===== src/rtl/rr_onehot_arbiter.sv =====
// ============================================================================
// Module   : rr_onehot_arbiter
// Purpose  : Round-robin arbiter with a registered one-hot grant and a hold limit.
//            Optional one-hot self-checker enabled by macro ONEHOT_CHECK_EN.
// Revision : 1.0  initial release
// ============================================================================
`default_nettype none

module rr_onehot_arbiter #(
  parameter int NUM_REQ  = 4,
  parameter int MAX_HOLD = 8
) (
  input  logic                       clk,
  input  logic                       reset,
  input  logic [NUM_REQ-1:0]         req,
  input  logic                       done,
  output logic [NUM_REQ-1:0]         gnt,
  output logic                       gnt_valid,
  output logic [$clog2(NUM_REQ)-1:0] gnt_id,
  output logic                       preempt,
  output logic                       onehot_err
);

  localparam int c_ID_W   = $clog2(NUM_REQ);
  localparam int c_HOLD_W = $clog2(MAX_HOLD + 1);
  localparam int c_CNT_W  = $clog2(NUM_REQ + 1);

  localparam logic [0:0] c_ST_IDLE  = 1'b0;
  localparam logic [0:0] c_ST_GRANT = 1'b1;

  logic [0:0]          r_state;
  logic [c_ID_W-1:0]   r_ptr;
  logic [c_HOLD_W-1:0] r_hold_cnt;
  logic [NUM_REQ-1:0]  r_gnt;
  logic [c_ID_W-1:0]   r_gnt_id;
  logic                r_preempt;

  logic [c_ID_W-1:0]   w_win_id;
  logic [c_ID_W-1:0]   w_next_ptr;
  logic                w_owner_req;
  logic                w_limit;
  logic                w_release;

  // Scan from the highest offset down so the requester closest to r_ptr wins.
  always_comb begin
    int idx;
    w_win_id = '0;
    idx      = 0;
    for (int i = NUM_REQ - 1; i >= 0; i--) begin
      idx = int'(r_ptr) + i;
      if (idx >= NUM_REQ) idx = idx - NUM_REQ;
      if (req[idx]) w_win_id = c_ID_W'(idx);
    end
  end

  assign w_owner_req = req[r_gnt_id];
  assign w_limit     = (r_hold_cnt == c_HOLD_W'(MAX_HOLD - 1));
  assign w_release   = done | ~w_owner_req | w_limit;
  assign w_next_ptr  = (r_gnt_id == c_ID_W'(NUM_REQ - 1)) ? '0 : r_gnt_id + c_ID_W'(1);

  always_ff @(posedge clk or posedge reset) begin
    if (reset) begin
      r_state    <= c_ST_IDLE;
      r_ptr      <= '0;
      r_hold_cnt <= '0;
      r_gnt      <= '0;
      r_gnt_id   <= '0;
      r_preempt  <= 1'b0;
    end else begin
      r_preempt <= 1'b0;
      case (r_state)
        c_ST_IDLE: begin
          r_hold_cnt <= '0;
          if (|req) begin
            r_state  <= c_ST_GRANT;
            r_gnt    <= NUM_REQ'(1) << w_win_id;
            r_gnt_id <= w_win_id;
          end
        end
        c_ST_GRANT: begin
          if (w_release) begin
            r_state    <= c_ST_IDLE;
            r_gnt      <= '0;
            r_gnt_id   <= '0;
            r_ptr      <= w_next_ptr;
            r_hold_cnt <= '0;
            // Only a pure timeout is a preemption; a voluntary release wins a tie.
            r_preempt  <= w_limit & ~done & w_owner_req;
          end else begin
            r_hold_cnt <= r_hold_cnt + c_HOLD_W'(1);
          end
        end
        default: begin
          r_state <= c_ST_IDLE;
          r_gnt   <= '0;
        end
      endcase
    end
  end

  assign gnt       = r_gnt;
  assign gnt_valid = |r_gnt;
  assign gnt_id    = r_gnt_id;
  assign preempt   = r_preempt;

`ifdef ONEHOT_CHECK_EN
  logic [c_CNT_W-1:0] w_popcnt;
  logic               r_onehot_err;

  always_comb begin
    w_popcnt = '0;
    for (int i = 0; i < NUM_REQ; i++) begin
      w_popcnt = w_popcnt + c_CNT_W'(r_gnt[i]);
    end
  end

  always_ff @(posedge clk or posedge reset) begin
    if (reset) begin
      r_onehot_err <= 1'b0;
    end else if ((w_popcnt > c_CNT_W'(1)) || (gnt_valid && (w_popcnt != c_CNT_W'(1)))) begin
      r_onehot_err <= 1'b1;
    end
  end

  assign onehot_err = r_onehot_err;
`else
  assign onehot_err = 1'b0;
`endif

endmodule

`default_nettype wire


===== config.mk =====
export PLATFORM = asap7
export DESIGN_NAME = rr_onehot_arbiter
export DESIGN_NICKNAME = d
export VERILOG_FILES = /design/src/rtl/rr_onehot_arbiter.sv
export SDC_FILE = /design/constraint.sdc
export NUM_CORES = 1
export LEC_CHECK = 0
export BUFFER_PORTS_ARGS = -buffer_cell BUFx3_ASAP7_75t_R
export CAP_MARGIN = 40
export CORE_MARGIN = 1
export CORE_UTILIZATION = 45
export CORNER = TC
export DETAILED_ROUTE_END_ITERATION = 8
export PLACE_DENSITY_LB_ADDON = 0.25
export SETUP_SLACK_MARGIN = 20.0
export SYNTH_ARGS = -nofsm -noshare
export SYNTH_HDL_FRONTEND = slang
export SYNTH_SLANG_ARGS = --single-unit

===== constraint.sdc =====
# times in ps, capacitances in fF
create_clock -name clk -period 390 [get_ports clk]
set_input_delay 78 -clock clk [delete_from_list [all_inputs] [get_ports clk]]
set_output_delay 78 -clock clk [all_outputs]
set_load 2 [all_outputs]

==> results of run 1 <==
[area by class of cell]
cell class              count  area (sq um)
tie cells                  15         0.656
multi-input cells          51          5.28
fillers                   137          9.90
well taps                  36          1.05
flip-flops and latches     14          5.31
clock buffers               3         0.219
inverters                  17         0.773
repair buffers             14          1.22
[worst min-delay path by stage]
stage	endpoint	slack, ps
floorplan	r_hold_cnt[3]$_DFF_PP0_	62
global placement	r_hold_cnt[3]$_DFF_PP0_	64
detailed placement	r_hold_cnt[3]$_DFF_PP0_	64
CTS	gnt_id[0]$_DFFE_PP0P_	58
global route	gnt[1]$_DFFE_PP0P_	59
finish	gnt[0]$_DFFE_PP0P_	57
[critical path: cells and delay by family (launching register included)]
kind,cells,cell delay (ps)
flops,1,81
buf+inv,2,43
[kinds of logic (layout without fill, tap and decap cells)]
group / Yosys count / in the layout
compound gates: 21 / 21
simple gates: 28 / 28
flops: 14 / 14
xor+xnor: 2 / 2
buf+inv: 18 / 34
other cells: 2 / 15
[per-stage QoR]
| step | total power, uW | hold slack [ps] | setup WS [ps] |
|---|---|---|---|
| 6_report | 199 | 56.9 | 145 |
| 2_1_floorplan | 151 | 62.1 | 150 |
| 4_1_cts | 200 | 58.2 | 144 |
| 5_1_grt | 206 | 59.2 | 139 |
| 3_3_place_gp | 178 | 63.8 | 125 |
| 3_5_place_dp | 179 | 63.8 | 123 |
[Yosys cell counts]
cell type | n | area share, %
INVx1 | 15 | 5.7
DFFASRHQNx1 | 14 | 46
AND2x2 | 10 | 7.6
AND3x1 | 7 | 5.3
AO21x1 | 7 | 5.3
NOR2x1 | 5 | 3.8
AO32x1 | 3 | 3.0
AOI22x1 | 2 | 2.5
INVx2 | 2 | 1.0
AND4x1 | 1 | 0.89
AO21x2 | 1 | 0.89
AO221x1 | 1 | 1.3
AO221x2 | 1 | 1.4
AO22x2 | 1 | 1.3
AOI21x1 | 1 | 1.0
BUFx2 | 1 | 0.63
NAND2x1 | 1 | 0.76
NAND2x2 | 1 | 1.3
OA211x2 | 1 | 1.0
OA21x2 | 1 | 0.89
OA22x2 | 1 | 1.3
OAI21x1 | 1 | 1.0
OR2x2 | 1 | 0.76
OR3x1 | 1 | 0.76
OR4x2 | 1 | 1.0
TIEHIx1 | 1 | 0.38
TIELOx1 | 1 | 0.38
XNOR2x2 | 1 | 1.4
XOR2x2 | 1 | 1.4
[layer usage]
layer / track usage (%) / vias to the layer above
M1: - / 326
M2: 11.6 / 459
M3: 10.8 / 35
M4: 2.34 / 12
M5: 2.13 / 0
M6: 0 / 0
M7: 0 / -
[flip-flops by register name (all words and copies together), names as in the netlist]
name and count:
gnt_id 2, r_ptr 2, gnt 4, r_hold_cnt 4
preempt 1, r_state 1
[report_power, final]
group | internal, uW | leakage, uW | switching, uW
clock network | 7.99 | 0.000205 | 13.2
registers | 54.5 | 0.00221 | 16.5
logic | 55.7 | 0.00689 | 51.0
==> reports/results.txt, run 1 <==
clock tree root buffer cell -> BUFx2
post-route core utilization -> 59.4%
post-synthesis adder-cell area fraction -> 0%
Final Hold Fails -> 0
flop2flop setup slack -> 147 ps
Cell Rows -> 18
largest family of logic cells by synthesized area -> simple AND/OR/NAND/NOR gates
Area Overhead vs Synth -> 26.0%
Hold Crit Class -> input port to async pin
clock latency on the worst-skew pair -> 42 ps
M4 Wirelength -> 12 um
pin count of the biggest net entering global routing -> 15
Max Transition Viols Final -> 0
die area -> 49.8 sq um
most frequent cells in the layout -> INVx1, DFFASRHQNx1, TIEHIx1, BUFx3, AND2x2
dpl cell area -> 14.3 sq um
clock-pin transition on the worst setup and hold timing paths -> 25 ps
TritonCTS clock tree -> done
register area share after synthesis -> 46.1%
share of layout cells above drive strength 1 -> 35.1%
Final Critical Period -> 245 ps
Netlist cell types -> 29
Detailed Routing Iterations Pass 1 -> 2
Pleak -> 0.00931 uW
complex-gate fraction of the synthesized area -> 20.9%
reg-to-reg startpoint -> gnt_id[1]$_DFFE_PP0P_
Final Cycle Share -> 62.8%
vias per cell -> 5.55
Worst R2R Path Depth -> 5
chip width -> 7.06 um
post-route design area -> 14.5 sq um
Setup Skew -> 2.88 ps
slowest CP cell -> DFFASRHQNx1
WP data arrival -> 167 ps
vias in the first global route -> 812
status -> finished, final reports clean
CTS resizes -> 0
maximum VDD drop -> 5.36 mV
post-synthesis cell count -> 85
Max Clk Rate -> 4080 MHz
most common cell after layout, fill and taps aside -> INVx1
max-cap violation count -> 0
M3 wire length -> 102 um
Yosys reg bits -> 14
Total GRT Usage -> 5.47%
Critical Path Max Stage Delay -> 81 ps
post-CTS setup repair buffer count -> 0
xor/xnor share of the synthesized area -> 2.78%
routed len/inst -> 1.38 um
element type at the critical path end -> primary output
gpl congestion -> 0.494
1st-iter DRT viols -> 16
critical-path cell list -> INVx2 -> BUFx3
number of buffers created by CTS -> 3
Placed Cells -> 147
Remaining Overflow, GRT -> 0
port buffer count -> 14
crit path from -> gnt_id[0]$_DFFE_PP0P_
Setup Crit Path Kind -> flop to primary output
H-tree levels -> 1
CP max FO -> 4
critical register-to-register path endpoint -> gnt[3]$_DFFE_PP0P_
RSZ-0062 raised after global routing -> false
non-filler cells, final -> 150
global-route wire length before repair -> 342 um
DP HPWL -> 159 um
worst setup path endpoint -> gnt_id[0]
Worst Tran Pin Value -> 118 ps
setup TNS -> 0 ps
startpoint types -> flop
final WL -> 207 um
Ys Warns -> 1
Setup Viol. Count Final -> 0
vias post-DR -> 832
mapped cell area -> 11.5 sq um
worst relative slew slack -> 63.1%
Top Metal Used -> M5
Ant. Diodes -> 0
core area -> 24.4 sq um
data required time at the worst endpoint -> 312 ps
height of the die -> 7.06 um
clk sinks -> 14
post-route ant nets -> 0
hold_buf cts -> 0
simple-gate share of the synthesized area -> 22.2%
I/O pin cnt -> 16
CTS Buffer Depth -> 2
DRT M2 WL -> 85 um
Mean Syn Cell Area -> 0.136 sq um
fin nets -> 123
total power divided by cell area -> 13700 nW/um^2
DRC viols -> 0
Starting Density -> 47.2%
Note: power is estimated with default switching activity, not from simulation.
==> run 2: changes to the inputs <==
clock period = 200 ps   (was 390 ps; I/O delays follow)
==> reports/results.txt, run 2 (synthesis results as in run 1) <==
DRT M2 WL -> 84 um
busiest grt layer -> M3
M3 wire length -> 115 um
Starting Density -> 47.2%
M4 Wirelength -> 18 um
startpoint types -> flop
gpl congestion -> 0.492
Placed Cells -> 169
final worst slack -> -30.5 ps
clock latency on the worst-skew pair -> 43 ps
H-tree levels -> 1
height of the die -> 7.06 um
failing checks -> negative setup slack
fin nets -> 146
final WL -> 226 um
max-cap violation count -> 0
pin count of the biggest net entering global routing -> 15
Setup Crit Path Kind -> flop to flop
power after layout -> 479 uW
Remaining Overflow, GRT -> 0
die area -> 49.8 sq um
RSZ-0062 raised after global routing -> true
1st-iter DRT viols -> 9
most frequent cells in the layout -> BUFx3, INVx1, DFFASRHQNx1, TIEHIx1, AND2x2
most common cell after layout, fill and taps aside -> BUFx3
routed len/inst -> 1.30 um
chip width -> 7.06 um
GR M3 Demand/Resource -> 12.8%
DRC viols -> 0
vias per cell -> 5.28
Detailed Routing Iterations Pass 1 -> 2
WP data arrival -> 269 ps
global-route wire length before repair -> 376 um
routing usage on M4 -> 2.25%
storage element area -> 5.31 sq um
DP HPWL -> 181 um
element type at the critical path end -> flop
M2 Use GR -> 11.8%
non-filler cells, final -> 174
maximum VDD drop -> 11.9 mV
data required time at the worst endpoint -> 238 ps
Pleak -> 0.0136 uW
vias post-DR -> 919
Worst Tran Pin Value -> 115 ps
Max Clk Rate -> 4340 MHz
CTS Buffer Depth -> 2
Ant. Diodes -> 0
Final Cycle Share -> 115%
number of buffers created by CTS -> 3
TritonCTS clock tree -> done
CP max FO -> 7
port buffer count -> 14
area of the multi-input gates -> 5.39 sq um
clk sinks -> 14
share of layout cells above drive strength 1 -> 46.4%
total power divided by cell area -> 27800 nW/um^2
Max Transition Viols Final -> 0
Hold Crit Class -> input port to async pin
Area Overhead vs Synth -> 49.5%
vias in the first global route -> 913
worst relative slew slack -> 64.0%
Total GRT Usage -> 6.01%
Final Critical Period -> 230 ps
clock-pin transition on the worst setup and hold timing paths -> 25 ps
setup TNS -> -353 ps
status -> complete, but fails checks
post-route ant nets -> 0
core area -> 24.4 sq um
Final Hold Fails -> 0
Setup Viol. Count Final -> 17
Setup Skew -> 2.78 ps
clock tree root buffer cell -> BUFx2
Cell Rows -> 18
I/O pin cnt -> 16
Filler cells -> 140
-- run 2: critical path, cell delays in order, from the launching register on --
cell         delay, ps
DFFASRHQNx1         75
AND2x2              31
AO21x1              22
AO22x2              30
AO21x2              35
AO32x1              33
-- run 2: final cells by class --
type                            instances  share of cell area [%]
Inverter                               17                    4.49
Multi-Input combinational cell         51                    31.3
Tap cell                               36                    6.10
Sequential cell                        14                    30.8
Timing Repair Buffer                   37                    21.2
Clock buffer                            4                    2.29
Tie cell                               15                    3.81
-- run 2: through the flow --
stage	cell area [sq um]	hold WS (ps)	worst slack [ps]	utilization, %
floorplan	12.1	47.6	-28.7	-
global placement	16.4	62.9	-22.6	67.1
detailed placement	16.4	64.6	-29.4	67.1
CTS	17.0	17.7	-28.1	69.8
global route	17.2	17.6	-32.7	70.5
finish	17.2	17.8	-30.5	70.5
-- run 2: final timing paths --
| kind | from | to | slack, ps | depth (start not counted) |
|---|---|---|---|---|
| worst max-delay path | gnt_id[1]$_DFFE_PP0P_ | gnt[0]$_DFFE_PP0P_ | -30 | 5 |
| worst min-delay path | reset | r_hold_cnt[3]$_DFF_PP0_ | 18 | 2 |
| worst max register to register | gnt_id[1]$_DFFE_PP0P_ | gnt[0]$_DFFE_PP0P_ | -30 | 5 |
| worst min register to register | r_hold_cnt[3]$_DFF_PP0_ | r_hold_cnt[3]$_DFF_PP0_ | 64 | 2 |
| max in group asynchronous | reset | gnt_id[0]$_DFFE_PP0P_ | 158 | 2 |
| min in group clk | r_hold_cnt[3]$_DFF_PP0_ | r_hold_cnt[3]$_DFF_PP0_ | 64 | 2 |
-- run 2: what timing repair did --
item,CTS,global route
pin swaps,7,7
gates resized for setup,3,4
cloned,0,0
setup endpoints to repair,21,21
hold buffers,0,0
setup buffers,1,0
-- run 2: per-layer routing --
metal,vias up,part of all wire [%]
M7,-,0
M5,0,3.5
M2,494,37
M3,39,51
M6,0,0
M4,13,8.0
M1,373,-
-- run 2: power by group --
part / leakage, uW / switching (uW) / internal, uW
Combinational: 0.0110 / 122 / 167
Clock: 0.000443 / 26.2 / 32.0
Sequential: 0.00221 / 25.0 / 106
